File: src/rtl/fpna_config_chain_if.sv
// Configuration chain bus: shift-in beats, commit/readback requests and fabric-side status.
interface fpna_config_chain_if #(
  parameter int CHAIN_LEN = 256,
  parameter int SHIFT_W   = 1
);
  logic                 config_en;
  logic [SHIFT_W-1:0]   bs_in;
  logic [SHIFT_W-1:0]   bs_out;
  logic                 commit;
  logic                 readback;
  logic [CHAIN_LEN-1:0] cfg_active;
  logic                 cfg_valid;
  logic                 cfg_full;
  logic                 cfg_err;

  modport master (
    output config_en, bs_in, commit, readback,
    input  bs_out, cfg_active, cfg_valid, cfg_full, cfg_err
  );

  modport slave (
    input  config_en, bs_in, commit, readback,
    output bs_out, cfg_active, cfg_valid, cfg_full, cfg_err
  );
endinterface

File: src/rtl/fpna_config_chain.sv
// Multi-bit configuration scan chain with length-checked commit into the active
// configuration and readback capture for shift-out verification.
module fpna_config_chain #(
  parameter int                   CHAIN_LEN = 256,
  parameter int                   SHIFT_W   = 1,
  parameter logic [CHAIN_LEN-1:0] RESET_CFG = '0
) (
  input  logic                 clk,
  input  logic                 reset,
  fpna_config_chain_if.slave   bus
);
  localparam int BEATS = CHAIN_LEN / SHIFT_W;
  localparam int CW    = $clog2(BEATS + 2);
  localparam logic [CW-1:0] CNT_FULL = CW'(BEATS);
  localparam logic [CW-1:0] CNT_OVR  = CW'(BEATS + 1);

  typedef struct packed {
    logic shift;
    logic commit;
    logic readback;
  } req_t;

  logic [CHAIN_LEN-1:0] sr, cfg_q;
  logic [CW-1:0]        cnt;
  logic                 valid_q, err_q, full;
  req_t                 req;

  // Priority decode: a shift beat always wins; commit beats readback.
  assign req.shift    = bus.config_en;
  assign req.commit   = !bus.config_en && bus.commit;
  assign req.readback = !bus.config_en && !bus.commit && bus.readback;
  assign full         = (cnt == CNT_FULL);

  always_ff @(posedge clk) begin
    if (reset) begin
      sr      <= '0;
      cfg_q   <= RESET_CFG;
      cnt     <= '0;
      valid_q <= 1'b0;
      err_q   <= 1'b0;
    end else if (req.shift) begin
      sr <= (sr << SHIFT_W) | CHAIN_LEN'(bus.bs_in);
      if (cnt != CNT_OVR) cnt <= cnt + 1'b1;
      // A request colliding with a beat is dropped and flagged.
      if (bus.commit || bus.readback) err_q <= 1'b1;
    end else if (req.commit) begin
      if (full) begin
        cfg_q   <= sr;
        valid_q <= 1'b1;
      end else begin
        err_q <= 1'b1;
      end
      cnt <= '0;
    end else if (req.readback) begin
      sr  <= cfg_q;
      cnt <= '0;
    end
  end

  assign bus.bs_out     = sr[CHAIN_LEN-1 -: SHIFT_W];
  assign bus.cfg_active = cfg_q;
  assign bus.cfg_valid  = valid_q;
  assign bus.cfg_full   = full;
  assign bus.cfg_err    = err_q;
endmodule
File: src/flat_wrapper.sv
// flat-port wrapper written by rule: the top's interface ports become plain ports
module fpna_config_chain_flat 
#(
  parameter int                   CHAIN_LEN = 256,
  parameter int                   SHIFT_W   = 1,
  parameter logic [CHAIN_LEN-1:0] RESET_CFG = '0
)
  (clk, reset, bus_config_en, bus_bs_in, bus_commit, bus_readback, bus_bs_out, bus_cfg_active, bus_cfg_valid, bus_cfg_full, bus_cfg_err);
  fpna_config_chain_if #(.CHAIN_LEN(CHAIN_LEN), .SHIFT_W(SHIFT_W)) bus_i ();
  input  logic clk;
  input  logic reset;
  input wire logic [$bits(bus_i.config_en)-1:0] bus_config_en;
  input wire logic [$bits(bus_i.bs_in)-1:0] bus_bs_in;
  input wire logic [$bits(bus_i.commit)-1:0] bus_commit;
  input wire logic [$bits(bus_i.readback)-1:0] bus_readback;
  output wire logic [$bits(bus_i.bs_out)-1:0] bus_bs_out;
  output wire logic [$bits(bus_i.cfg_active)-1:0] bus_cfg_active;
  output wire logic [$bits(bus_i.cfg_valid)-1:0] bus_cfg_valid;
  output wire logic [$bits(bus_i.cfg_full)-1:0] bus_cfg_full;
  output wire logic [$bits(bus_i.cfg_err)-1:0] bus_cfg_err;
  assign bus_i.config_en = bus_config_en;
  assign bus_i.bs_in = bus_bs_in;
  assign bus_i.commit = bus_commit;
  assign bus_i.readback = bus_readback;
  assign bus_bs_out = bus_i.bs_out;
  assign bus_cfg_active = bus_i.cfg_active;
  assign bus_cfg_valid = bus_i.cfg_valid;
  assign bus_cfg_full = bus_i.cfg_full;
  assign bus_cfg_err = bus_i.cfg_err;
  fpna_config_chain #(.CHAIN_LEN(CHAIN_LEN), .SHIFT_W(SHIFT_W), .RESET_CFG(RESET_CFG)) u_core (.clk(clk), .reset(reset), .bus(bus_i));
endmodule
File: config.mk
export PLATFORM = asap7
export DESIGN_NAME = fpna_config_chain_flat
export DESIGN_NICKNAME = d
export VERILOG_FILES = /design/src/rtl/fpna_config_chain_if.sv /design/src/rtl/fpna_config_chain.sv /design/src/flat_wrapper.sv
export SDC_FILE = /design/constraint.sdc
export NUM_CORES = 1
export LEC_CHECK = 0
export ABC_CLOCK_PERIOD_IN_PS = 270
export BUFFER_PORTS_ARGS = -buffer_cell BUFx4_ASAP7_75t_R
export CAP_MARGIN = 10
export CORE_MARGIN = 1.2
export CORE_UTILIZATION = 54
export CORNER = TC
export CTS_CLUSTER_DIAMETER = 25
export DETAILED_ROUTE_END_ITERATION = 10
export PLACE_DENSITY = 0.78
export SLEW_MARGIN = 10
export SYNTH_ARGS = -nofsm -noshare
export SYNTH_HDL_FRONTEND = slang
export SYNTH_SLANG_ARGS = --single-unit
File: constraint.sdc
# times in ps, capacitances in fF
create_clock -name clk -period 270 [get_ports clk]
set_clock_uncertainty 10 [all_clocks]
set_input_delay 27 -clock clk [delete_from_list [all_inputs] [get_ports clk]]
set_output_delay 27 -clock clk [all_outputs]
set_load 0.5 [all_outputs]
File: asap7_excerpts/config.mk
# Some lines of asap7/config.mk
# The design's config.mk overrides what is set with ?=.
export DONT_USE_CELLS          = *x1p*_ASAP7* *xp*_ASAP7*
export DONT_USE_CELLS          += SDF* ICG*
export IO_PLACER_H             ?= M4
export IO_PLACER_V             ?= M5
export MIN_ROUTING_LAYER       ?= M2
export MIN_CLK_ROUTING_LAYER   ?= M4
export MAX_ROUTING_LAYER       ?= M7
File: asap7_excerpts/tech.lef
# Some lines of asap7/lef/asap7_tech_1x_201209.lef
LAYER M2
  TYPE ROUTING ;
  DIRECTION HORIZONTAL ;
  WIDTH 0.018 ;
  PITCH 0.045 0.036 ;
END M2
LAYER M3
  TYPE ROUTING ;
  DIRECTION VERTICAL ;
  PITCH 0.036 ;
  WIDTH 0.018 ;
END M3
LAYER M4
  TYPE ROUTING ;
  DIRECTION HORIZONTAL ;
  PITCH 0.048 ;
  WIDTH 0.024 ;
END M4
LAYER M5
  TYPE ROUTING ;
  DIRECTION VERTICAL ;
  PITCH 0.048 ;
  WIDTH 0.024 ;
END M5
LAYER M6
  TYPE ROUTING ;
  DIRECTION HORIZONTAL ;
  PITCH 0.064 ;
  WIDTH 0.032 ;
END M6
LAYER M7
  TYPE ROUTING ;
  DIRECTION VERTICAL ;
  PITCH 0.064 ;
  WIDTH 0.032 ;
  TYPE ROUTING ;
  DIRECTION VERTICAL ;
END M7
# Some lines of asap7/lef/asap7sc7p5t_28_R_1x_220121a.lef
SITE asap7sc7p5t
  CLASS CORE ;
  SIZE 0.054 BY 0.270 ;
END asap7sc7p5t
File: asap7_excerpts/setRC.tcl
# Some lines of asap7/setRC.tcl
# Resistance in kohm and capacitance in fF, per um of wire. Final timing uses extracted values instead.
set_layer_rc -layer M2 -resistance 4.62311E-02 -capacitance 1.84542E-01
set_layer_rc -layer M3 -resistance 3.63251E-02 -capacitance 1.53955E-01
set_layer_rc -layer M4 -resistance 2.03083E-02 -capacitance 1.89434E-01
set_layer_rc -layer M5 -resistance 1.93005E-02 -capacitance 1.71593E-01
set_layer_rc -layer M6 -resistance 1.18619E-02 -capacitance 1.76146E-01
set_layer_rc -layer M7 -resistance 1.25311E-02 -capacitance 1.47030E-01
set_wire_rc -signal -resistance 3.23151E-02 -capacitance 1.73323E-01
set_wire_rc -clock -resistance 5.13971E-02 -capacitance 1.44549E-01
File: asap7_excerpts/cells.lib
/* Parts of the Liberty data used for synthesis and timing (excerpt, values as in the source). It
   holds, for a selection of cell families, the type with the most total area after synthesis (run
   1). Some cells of the worst setup path after synthesis (run 1) are included. Some of that path's
   arcs have their delay table, with only the index points near the path's slews and loads. All
   files have the units and conditions of the first. Other cells, attributes and tables are omitted.
   */
/* asap7/lib/NLDM/asap7sc7p5t_AO_RVT_TT_nldm_211120.lib.gz */
library (asap7sc7p5t_AO_RVT_TT_nldm_211120) {
  delay_model : table_lookup;
  capacitive_load_unit (1,ff);
  leakage_power_unit : "1pW";
  time_unit : "1ps";
  voltage_unit : "1V";
  nom_temperature : 25;
  nom_voltage : 0.7;
  operating_conditions (PVT_0P7V_25C) {
    process : 1;
    temperature : 25;
    voltage : 0.7;
  }
  lu_table_template (delay_template_7x7_x1) {
    variable_1 : input_net_transition;
    variable_2 : total_output_net_capacitance;
  }
  cell (AOI211x1_ASAP7_75t_R) {
    area : 0.17496;
    leakage_power () {
      value : 89.8689;
    }
    pin (Y) {
      direction : output;
      function : "(!A1 * !B * !C) + (!A2 * !B * !C)";
      timing () {
        related_pin : "A2";
        timing_sense : negative_unate;
        timing_type : combinational;
        cell_rise (delay_template_7x7_x1) {
          index_1 ("10, 20, 40");
          index_2 ("0.72, 1.44, 2.88");
          values ( \
            "14.4455, 18.7541, 27.1934", \
            "16.4811, 20.8567, 29.3555", \
            "19.1619, 24.1677, 33.2664" \
          );
        }
      }
    }
    pin (A1) {
      direction : input;
      capacitance : 0.821352;
    }
    pin (A2) {
      direction : input;
      capacitance : 0.905058;
    }
    pin (B) {
      direction : input;
      capacitance : 0.880672;
    }
    pin (C) {
      direction : input;
      capacitance : 0.96419;
    }
  }
}
/* asap7/lib/NLDM/asap7sc7p5t_INVBUF_RVT_TT_nldm_220122.lib.gz */
library (asap7sc7p5t_INVBUF_RVT_TT_nldm_211120) {
  lu_table_template (delay_template_7x7_x1) {
    variable_1 : input_net_transition;
    variable_2 : total_output_net_capacitance;
  }
  cell (BUFx4f_ASAP7_75t_R) {
    area : 0.11664;
    pin (Y) {
      direction : output;
      function : "A";
      timing () {
        related_pin : "A";
        timing_sense : positive_unate;
        timing_type : combinational;
        cell_fall (delay_template_7x7_x1) {
          index_1 ("5, 10, 20");
          index_2 ("5.76, 11.52");
          values ( \
            "20.5875, 25.786", \
            "22.2991, 27.5197", \
            "25.9408, 31.1485" \
          );
        }
      }
    }
    pin (A) {
      direction : input;
      capacitance : 1.00419;
    }
  }
  cell (BUFx6f_ASAP7_75t_R) {
    area : 0.1458;
    pin (Y) {
      direction : output;
      function : "A";
      timing () {
        related_pin : "A";
        timing_sense : positive_unate;
        timing_type : combinational;
        cell_fall (delay_template_7x7_x1) {
          index_1 ("10, 20, 40, 80");
          index_2 ("5.76, 11.52, 23.04");
          values ( \
            "19.9362, 23.7036, 30.4251", \
            "23.4789, 27.2467, 33.9522", \
            "29.6023, 33.501, 40.2615", \
            "38.1133, 42.1747, 49.1103" \
          );
        }
      }
    }
    pin (A) {
      direction : input;
      capacitance : 1.20287;
    }
  }
  cell (INVx1_ASAP7_75t_R) {
    area : 0.04374;
    leakage_power () {
      value : 51.1588;
    }
    pin (Y) {
      direction : output;
      function : "!A";
    }
    pin (A) {
      direction : input;
      capacitance : 0.619928;
    }
  }
}
/* asap7/lib/NLDM/asap7sc7p5t_OA_RVT_TT_nldm_211120.lib.gz */
library (asap7sc7p5t_OA_RVT_TT_nldm_211120) {
  cell (OA211x2_ASAP7_75t_R) {
    area : 0.11664;
    leakage_power () {
      value : 158.446;
    }
    pin (Y) {
      direction : output;
      function : "(A1 * B * C) + (A2 * B * C)";
    }
    pin (A1) {
      direction : input;
      capacitance : 0.488092;
    }
    pin (A2) {
      direction : input;
      capacitance : 0.516908;
    }
    pin (B) {
      direction : input;
      capacitance : 0.393812;
    }
    pin (C) {
      direction : input;
      capacitance : 0.404454;
    }
  }
}
/* asap7/lib/NLDM/asap7sc7p5t_SEQ_RVT_TT_nldm_220123.lib */
library (asap7sc7p5t_SEQ_RVT_TT_nldm_220123) {
  lu_table_template (delay_template_7x7) {
    variable_1 : input_net_transition;
    variable_2 : total_output_net_capacitance;
  }
  cell (DFFHQNx1_ASAP7_75t_R) {
    area : 0.2916;
    leakage_power () {
      value : 229.737;
    }
    pin (QN) {
      direction : output;
      function : "IQN";
      timing () {
        related_pin : "CLK";
        timing_sense : non_unate;
        timing_type : rising_edge;
        cell_rise (delay_template_7x7) {
          index_1 ("5, 10");
          index_2 ("2.88, 5.76");
          values ( \
            "59.6949, 73.0025", \
            "61.4278, 74.7336" \
          );
        }
      }
    }
    pin (CLK) {
      direction : input;
      capacitance : 0.474736;
    }
    pin (D) {
      direction : input;
      capacitance : 0.558822;
    }
    ff (IQN,IQNN) {
      clocked_on : "CLK";
      next_state : "!D";
    }
  }
}
/* asap7/lib/NLDM/asap7sc7p5t_SIMPLE_RVT_TT_nldm_211120.lib.gz */
library (asap7sc7p5t_SIMPLE_RVT_TT_nldm_211120) {
  lu_table_template (delay_template_7x7_x1) {
    variable_1 : input_net_transition;
    variable_2 : total_output_net_capacitance;
  }
  cell (AND2x2_ASAP7_75t_R) {
    area : 0.08748;
    leakage_power () {
      value : 149.786;
    }
    pin (Y) {
      direction : output;
      function : "(A * B)";
    }
    pin (A) {
      direction : input;
      capacitance : 0.483326;
    }
    pin (B) {
      direction : input;
      capacitance : 0.526322;
    }
  }
  cell (AND4x1_ASAP7_75t_R) {
    area : 0.10206;
    pin (Y) {
      direction : output;
      function : "(A * B * C * D)";
      timing () {
        related_pin : "A";
        timing_sense : positive_unate;
        timing_type : combinational;
        cell_rise (delay_template_7x7_x1) {
          index_1 ("40, 80");
          index_2 ("0.72, 1.44, 2.88");
          values ( \
            "35.3455, 39.5415, 46.5247", \
            "42.5399, 46.7576, 53.8977" \
          );
        }
      }
    }
    pin (A) {
      direction : input;
      capacitance : 0.59462;
    }
    pin (B) {
      direction : input;
      capacitance : 0.552521;
    }
    pin (C) {
      direction : input;
      capacitance : 0.549304;
    }
    pin (D) {
      direction : input;
      capacitance : 0.567779;
    }
  }
  cell (AND5x2_ASAP7_75t_R) {
    area : 0.2916;
    pin (Y) {
      direction : output;
      function : "(A * B * C * D * E)";
      timing () {
        related_pin : "D";
        timing_sense : positive_unate;
        timing_type : combinational;
        cell_rise (delay_template_7x7_x1) {
          index_1 ("10, 20, 40, 80");
          index_2 ("5.76, 11.52");
          values ( \
            "50.6066, 63.732", \
            "52.8136, 65.9323", \
            "56.3704, 69.4962", \
            "61.7423, 75.1035" \
          );
        }
      }
    }
    pin (A) {
      direction : input;
      capacitance : 0.997415;
    }
    pin (B) {
      direction : input;
      capacitance : 0.948971;
    }
    pin (C) {
      direction : input;
      capacitance : 0.977818;
    }
    pin (D) {
      direction : input;
      capacitance : 0.947618;
    }
    pin (E) {
      direction : input;
      capacitance : 0.934934;
    }
  }
  cell (NAND2x2_ASAP7_75t_R) {
    area : 0.1458;
    pin (Y) {
      direction : output;
      function : "(!A) + (!B)";
      timing () {
        related_pin : "A";
        timing_sense : negative_unate;
        timing_type : combinational;
        cell_fall (delay_template_7x7_x1) {
          index_1 ("10, 20, 40, 80");
          index_2 ("2.88, 5.76, 11.52");
          values ( \
            "10.8969, 15.0795, 23.3684", \
            "13.0343, 17.5274, 25.8367", \
            "16.1821, 21.4643, 30.6183", \
            "20.2998, 27.0578, 38.0637" \
          );
        }
      }
    }
    pin (A) {
      direction : input;
      capacitance : 1.92205;
    }
    pin (B) {
      direction : input;
      capacitance : 2.03952;
    }
  }
}
# The excerpt's cells in the synthesized netlist (run 1)
# synth_cell_usage
lib_cell,count,area_um2
DFFHQNx1,523,152.507
AOI211x1,257,44.965
OA211x2,256,29.860
INVx1,526,23.007
AND2x2,259,22.657
BUFx6f,23,3.353
AND4x1,4,0.408
BUFx4f,3,0.350
AND5x2,1,0.292
NAND2x2,1,0.146
types not in the excerpt (16),1076,94.974
total,2929,372.519

# Cell delays on the worst setup path before layout (run 1)
# Ideal clock, no wire load.
# synth_path_start
kind,register to register
launch_clock_arrival_ps,0.0
# synth_arcs
lib_cell,pins,edge_in_out,in_slew_ps,load_cap_fF,cell_delay_ps
DFFHQNx1,CLK->QN,rise->rise,0.0,3.89,62.6
AND4x1,A->Y,rise->rise,45.4,1.50,40.8
AND5x2,D->Y,rise->rise,22.0,5.41,52.4
NAND2x2,A->Y,rise->fall,33.6,4.68,18.3
BUFx6f,A->Y,fall->fall,21.1,9.35,26.2
BUFx4f,A->Y,fall->fall,15.4,9.11,27.3
AOI211x1,A2->Y,fall->rise,19.9,0.56,15.5
# synth_capture
arrival_time_ps,243.0
required_ps,239.6
setup_slack_ps,-3.4

==> results.md, run 1 <==
* Max VDD drop at 6.68 mV
* Worst Tran Pin Value at 238 ps
* Setup ws final at -57.8 ps
* Routed wire per std cell at 2.60 um
* Layout Area Growth over Synthesis at 12.2%
* First-pass GRT wire length at about 14 mm
* DR DRC count at 0
* Worst setup EP type: primary output
* Largest family of logic cells by synthesized area: compound AO/OA/AOI/OAI gates
* Die extent in y at between 20 and 30 um
* Die width at approximately 29 um
* Final WL at slightly below 9 mm
* Fmax at between 3000 and 4000 MHz
* Clock power frac at 39.4%
* # port buffers at roughly 270
* Post-synth cell types at 26
* Fill count at between 3000 and 4000
* Slew margin rel. at between 20% and 30%
* Overall Global Routing Usage at 12.2%
* Complex-gate fraction of the synthesized area at 33.6%
* Worst path arrival time at between 200 and 300 ps
* NumNets Final at a little over 3000
* Adder-Cell Fraction of Synth Area at 0%
* Failing checks: setup timing
* Critical path class: reg -> out
* Vias in the first global route at approximately 25000
* Internal at roughly 0.0036 W
* Post-Synthesis Cells at between 2000 and 3000
* Synth Net Count at between 2000 and 3000
* Floorplan row count at 96
* TritonCTS clock tree: done
* Slew Viols, Final at 0
* Drt pass-1 iters at 5
* #FFs+latches synth at between 500 and 600
* Simple-Gate Fraction of Synth Area at between 10% and 20%
* H-tree levels at 1
* Clock Tree Root: BUFx8
* Reg clk slew, reported paths at about 18 ps
* Footprint of the multi-input gates at roughly 170 um^2
* Grt ovf at 0
* Post-DRT Antenna Nets at 0
* Hold Path Class: in -> reg
* Finished Layout Cells at 3345
* Die ar. at slightly above 800 um^2
* Combinational share of power at between 10 and 15%
* Yosys Warn Count at 1
* Initial core utilization at 54.9%
* Xor/xnor cell area share of the yosys netlist at 0%
* Placed insts at 3258
* Max cap viols at 0
* Max clock buf depth at 3
* Status: complete, but fails checks
* RSZ-0062 raised after global routing: yes
* CTS Sinks at about 520
* Util after Layout at about three fifths
* Switching share of power at 24.4%
* Mapped Area at about 370 um^2
* Core ar. at just under 700 um^2
* Share of cells above drive strength 1 at between 40% and 50%
* Startpoint types: register
* Largest net degree at the start of global routing at 110
* TritonCTS Buffers at 29
* Avg Cell Area, Syn at ~0.13 um^2
* CP required at 233 ps
* Clock Latency Late Sink at approximately 100 ps
* FF+latch area at 153 um^2
* I/O pin total at between 200 and 300
* Vias at around 27000
* Sequential power share at roughly 51%
* Tmin final at about 330 ps
* Register area share after synthesis at 40.9%
* P_leak at about 450 nW
* Vias per inst at roughly 8.2
* Period utilization at 121%
* Final HPWL DP at around 5.3 mm
* Endpoints failing hold at 0
* Gpl congestion at about 0.57
* PwrDens at roughly 11000 mW/mm^2
* Overall Power at ~0.0047 W
* Psw at approximately 0.0012 W
* Endpoints failing setup at around 260
* Sum of negative setup slack at -8400 ps
* Ant. Diodes at 0
* Starting DRC count in detailed routing at roughly 590
* Worst Path Max Fanout at 2
==> path summary, 6_finish.rpt <==
kind / slack [ps] / depth (start not counted) / to / from
max: -58 / 5 / bus_cfg_full / u_core.cnt[4]$_SDFFE_PP0P_
min: 7 / 5 / u_core.bus.cfg_active[21]$_SDFFE_PP0P_ / reset
max reg2reg: -39 / 8 / u_core.bus.cfg_active[85]$_SDFFE_PP0P_ / u_core.cnt[4]$_SDFFE_PP0P_
min reg2reg: 44 / 1 / u_core.bus.cfg_valid$_SDFFE_PP0P_ / u_core.bus.cfg_valid$_SDFFE_PP0P_
==> area by class of cell <==
class / count / area share (%)
Tap cell: 241 / 1.68
Clock inverter: 12 / 0.440
Multi-Input combinational cell: 1592 / 41.6
Sequential cell: 523 / 36.5
Timing Repair Buffer: 411 / 11.4
Clock buffer: 40 / 2.90
Inverter: 526 / 5.54
==> registers in the layout, summed over array words and instances (netlist names) <==
name	count
u_core.bus.cfg_valid	1
u_core.cnt	9
u_core.bus.cfg_err	1
u_core.sr	256
u_core.bus.cfg_active	256
==> worst max-delay path, stage by stage (launching register included) <==
cell and delay, ps:
DFFHQNx1 57, AND4x1 40, AND5x2 40, BUFx12f 20
BUFx12f 16, BUFx6f 14
==> layout by cell type, fill, tap and decap left out, types with 2 or more instances in the layout <==
master | Yosys | routed
INVx1 | 526 | 523
DFFHQNx1 | 523 | 523
AO21x1 | 266 | 266
BUFx4 | 0 | 261
AND2x2 | 259 | 259
AND3x1 | 258 | 258
AOI211x1 | 257 | 257
OA21x2 | 257 | 257
OA211x2 | 256 | 256
BUFx3 | 25 | 53
BUFx6f | 23 | 50
BUFx16f | 0 | 27
BUFx12f | 0 | 19
BUFx2 | 237 | 12
BUFx10 | 0 | 11
OR3x1 | 7 | 7
AOI21x1 | 7 | 7
BUFx4f | 3 | 7
BUFx24 | 0 | 6
NAND2x1 | 4 | 4
OR4x1 | 4 | 4
AND4x1 | 4 | 4
BUFx8 | 0 | 4
INVx5 | 0 | 4
INVx3 | 0 | 4
INVx4 | 0 | 3
NOR2x1 | 3 | 3
OR5x1 | 2 | 2
OR2x2 | 2 | 2
INVx6 | 0 | 2
==> cells by family (layout without fill, tap and decap cells) <==
logic type	after synthesis	count (layout)
compound gates	1044	1044
buf+inv	814	989
simple gates	548	548
flops	523	523
==> routing by layer <==
metal | vias up | wire (um) | track usage (%) | part of all wire (%)
M2 | 15000 | 3210 | 29.3 | 37
M7 | - | 0 | 0 | 0
M4 | 236 | 882 | 2.18 | 10
M1 | 10200 | - | - | -
M5 | 0 | 207 | 1.76 | 2.4
M3 | 1926 | 4390 | 25.9 | 51
M6 | 0 | 0 | 0 | 0
==> cells in the mapped netlist (all sizes together) <==
cell	n	area share, %
AND4	4	0.11
OR2	2	0.047
AND5	2	0.11
AND2	259	6.1
NAND2	5	0.13
DFFHQN	523	41
AND3	258	6.1
OR3	7	0.16
AO221	1	0.039
INV	526	6.2
OA211	256	8.0
OA21	257	7.0
BUF	288	6.2
AO21	266	6.2
OR5	2	0.063
NOR3	1	0.043
NOR2	3	0.070
AOI21	7	0.22
NAND3	1	0.043
OR4	4	0.11
AOI211	257	12
==> power groups by stage <==
| stage | Clock, W | Combinational [W] | Sequential [W] |
|---|---|---|---|
| final | 0.00186 | 0.000480 | 0.00239 |
| after global routing | 0.00193 | 0.000500 | 0.00239 |
| after CTS | 0.00187 | 0.000476 | 0.00240 |
| after detailed placement | 0 | 0.000471 | 0.00248 |
| after global placement | 0 | 0.000466 | 0.00248 |
| after floorplan | 0 | 0.000425 | 0.00247 |
==> per-stage QoR <==
| stage | hold slack (ps) | setup WS, ps | instance area (um^2) |
|---|---|---|---|
| after floorplan | 35.4 | 5.02 | 373 |
| after global placement | 42.1 | 1.08 | 398 |
| after detailed placement | 43.0 | 1.16 | 398 |
| after CTS | 6.14 | -59.4 | 417 |
| after global routing | 6.93 | -68.3 | 418 |
| final | 7.45 | -57.8 | 418 |
==> repair_timing <==
action | in CTS | in global routing
gates cloned | 8 | 1
pin swaps | 1 | 1
resized for setup | 44 | 3
hold buffers | 12 | 0
setup buffers | 8 | 6
setup endpoints to repair | 169 | 259
endpoints found under the hold margin | 159 | 0
(Power assumes the default switching activity.)
==> run 2, diff against run 1 <==
Settings changed: RECOVER_POWER set to 100.
==> run 2 against run 1 <==
Effect of this change:
- wire length barely moved
- first-iteration DRC count rose by 9.3%
- sequential power barely moved
- global-route usage did not move
- the flow still finishes with violations (setup timing)
- clock-buffer cell count did not move
- utilization fell by 0.13 points
- maximum frequency barely moved
- register-to-register slack barely moved
- cell area fell by 0.21%
- hold slack improved by 4.8 ps
==> results.md, run 2 (synthesized netlist as in run 1, its figures left out) <==
* Vias in the first global route at 25300 (unchanged)
* WL M4 at 901 um (was 882 um)
* # port buffers at 265 (unchanged)
* TritonCTS Buffers at 29 (unchanged)
* Buf+Inv Stages, Crit Path at 3 (unchanged)
* Initial core utilization at 54.9% (unchanged)
* Critical path's largest stage delay at 57 ps (about the same)
* Fmax at 3050 MHz (about the same)
* Max clock buf depth at 3 (unchanged)
* NumNets Final at 3089 (unchanged)
* Crit. path cell count at 5 (unchanged)
* Vias per inst at 8.14 (was 8.16)
* Setup ws final at -57.6 ps (was -57.8 ps)
* Critical-path cell list: AND4x1 > AND5x2 > BUFx12f > BUFx12f > BUFx6f (unchanged)
* I/O pin total at 266 (unchanged)
* Starting DRC count in detailed routing at 646 (was 591)
* Floorplan row count at 96 (unchanged)
* Hold Path Depth at 6 (was 5)
* Combinational share of power at 10.1% (about the same)
* Die extent in y at 28.7 um (unchanged)
* Worst setup EP type: primary output (unchanged)
* Overall Global Routing Usage at 12.2% (unchanged)
* Layout Area Growth over Synthesis at 12.0% (was 12.2%)
* Tmin final at 328 ps (about the same)
* Critical path class: reg -> out (unchanged)
* Die width at 28.7 um (unchanged)
* PwrDens at 11300 mW/mm^2 (about the same)
* Psw at 0.00115 W (about the same)
* FF-to-FF setup slack at -39 ps (about the same)
* Ant. Diodes at 0 (unchanged)
* CP most frequent cell: BUFx12f (unchanged)
* Switching share of power at 24.4% (about the same)
* Max cap viols at 0 (unchanged)
* Routed wire per std cell at 2.60 um (about the same)
* Highest-delay cell along the critical path: DFFHQNx1 (unchanged)
* Clock Tree Root: BUFx8 (unchanged)
* Period utilization at 121% (about the same)
* Die ar. at 822 um^2 (unchanged)
* Status: complete, but fails checks (unchanged)
* Largest net degree at the start of global routing at 110 (unchanged)
* H-tree levels at 1 (unchanged)
* CP required at 233 ps (about the same)
* Vias at 27200 (was 27300)
* Final WL at 8.68 mm (was 8.69 mm)
* Hold Path Class: in -> reg (unchanged)
* Grt ovf at 0 (unchanged)
* Placed insts at 3258 (unchanged)
* Endpoints failing hold at 0 (unchanged)
* Gpl congestion at 0.569 (unchanged)
* Reg clk slew, reported paths at 19 ps (was 18 ps)
* Slew margin rel. at 2.00% (was 25.5%)
* Final HPWL DP at 5.30 mm (unchanged)
* Commonest non-fill, non-tap cells in the layout: 525 x INVx1, 523 x DFFHQNx1, 266 x AO21x1 (was 523 x INVx1, 523 x DFFHQNx1, 266 x AO21x1)
* Worst Reg-to-Reg Cells at 8 (unchanged)
* Worst Path Max Fanout at 2 (unchanged)
* Failing checks: setup timing (unchanged)
* M3 WL at 4.38 mm (was 4.39 mm)
* TritonCTS clock tree: done (unchanged)
* Most common cell after layout, fill and taps aside: INVx1
* Max VDD drop at 6.67 mV (was 6.68 mV)
* Startpoint types: register (unchanged)
* Finished Layout Cells at 3345 (unchanged)
* First-pass GRT wire length at 13.5 mm (unchanged)
* Share of cells above drive strength 1 at 39.9% (was 40.0%)
* Worst Tran Pin Value at 314 ps (was 238 ps)
* Endpoints failing setup at 448 (was 259)
* Clock power frac at 39.4% (about the same)
* DR DRC count at 0 (unchanged)
* Drt pass-1 iters at 4 (was 5)
* P_leak at 444 nW (was 446 nW)
* CTS Sinks at 523 (unchanged)
* Post-DRT Antenna Nets at 0 (unchanged)
* CP top delay family: simple AND/OR/NAND/NOR gates (unchanged)
* M2 WL at 3.19 mm (was 3.21 mm)
* Slew Viols, Final at 0 (unchanged)
* Internal at 0.00358 W (about the same)
* Sequential power share at 50.5% (about the same)
* Clock Latency Late Sink at 103 ps (about the same)
* Core ar. at 679 um^2 (unchanged)
* Overall Power at 0.00473 W (about the same)
* Worst path arrival time at 291 ps (about the same)
* RSZ-0062 raised after global routing: yes (unchanged)
run 2: final timing paths:
kind	start	to
worst max register to register	u_core.cnt[4]$_SDFFE_PP0P_	u_core.bus.cfg_active[22]$_SDFFE_PP0P_
worst min-delay path	bus_bs_in	u_core.sr[0]$_SDFFE_PP0P_
worst max-delay path	u_core.cnt[4]$_SDFFE_PP0P_	bus_cfg_full
worst min register to register	u_core.bus.cfg_valid$_SDFFE_PP0P_	u_core.bus.cfg_valid$_SDFFE_PP0P_
run 2: stage by stage:
step           util, %  hold WS, ps  instance area [um^2]  setup slack (ps)  setup TNS [ps]
2_1_floorplan        -         35.4                   373              5.02               0
3_3_place_gp      58.6         42.1                   398              1.08               0
3_5_place_dp      58.6         43.0                   398              1.16               0
4_1_cts           61.4         6.14                   417             -59.4           -6448
5_1_grt           61.4         7.72                   417             -68.3          -13195
6_report          61.4         12.2                   417             -57.6          -11360
run 2: layout make-up:
type,count,area (um^2)
Fill cell,3306,262
Timing Repair Buffer,411,46.7
Sequential cell,523,153
Tap cell,241,7.03
Inverter,526,23.1
Clock inverter,12,1.84
Multi-Input combinational cell,1592,174
Clock buffer,40,12.1
run 2: power groups by stage:
stage	logic [W]	registers, W	clock network (W)
finish	0.000477	0.00239	0.00186
global route	0.000496	0.00239	0.00193
CTS	0.000476	0.00240	0.00187
detailed placement	0.000471	0.00248	0
global placement	0.000466	0.00248	0
floorplan	0.000425	0.00247	0
run 2: worst register-to-register path, delay by kind of cell, from the launching register on:
family                 cells  stage delay [ps]
and+or+nand+nor            3               98
buffers and inverters      4               95
DFF                        1               57
AOI/OAI and AO/OA          1               31
run 2: layer usage:
metal  track usage [%]  up-vias
M1                   -    10200
M2                29.3    14900
M3                25.9     1950
M4                2.18      231
M5                1.76        2
M6                   0        2
M7                   0        -
run 2: timing repair:
| item | CTS | global route |
|---|---|---|
| setup buffers | 8 | 6 |
| hold buffers | 12 | 0 |
| gates resized for setup | 44 | 3 |
| endpoints found under the hold margin | 159 | 0 |
| cloned | 8 | 1 |
| pin swaps | 1 | 1 |
| endpoints found under the setup margin | 169 | 259 |
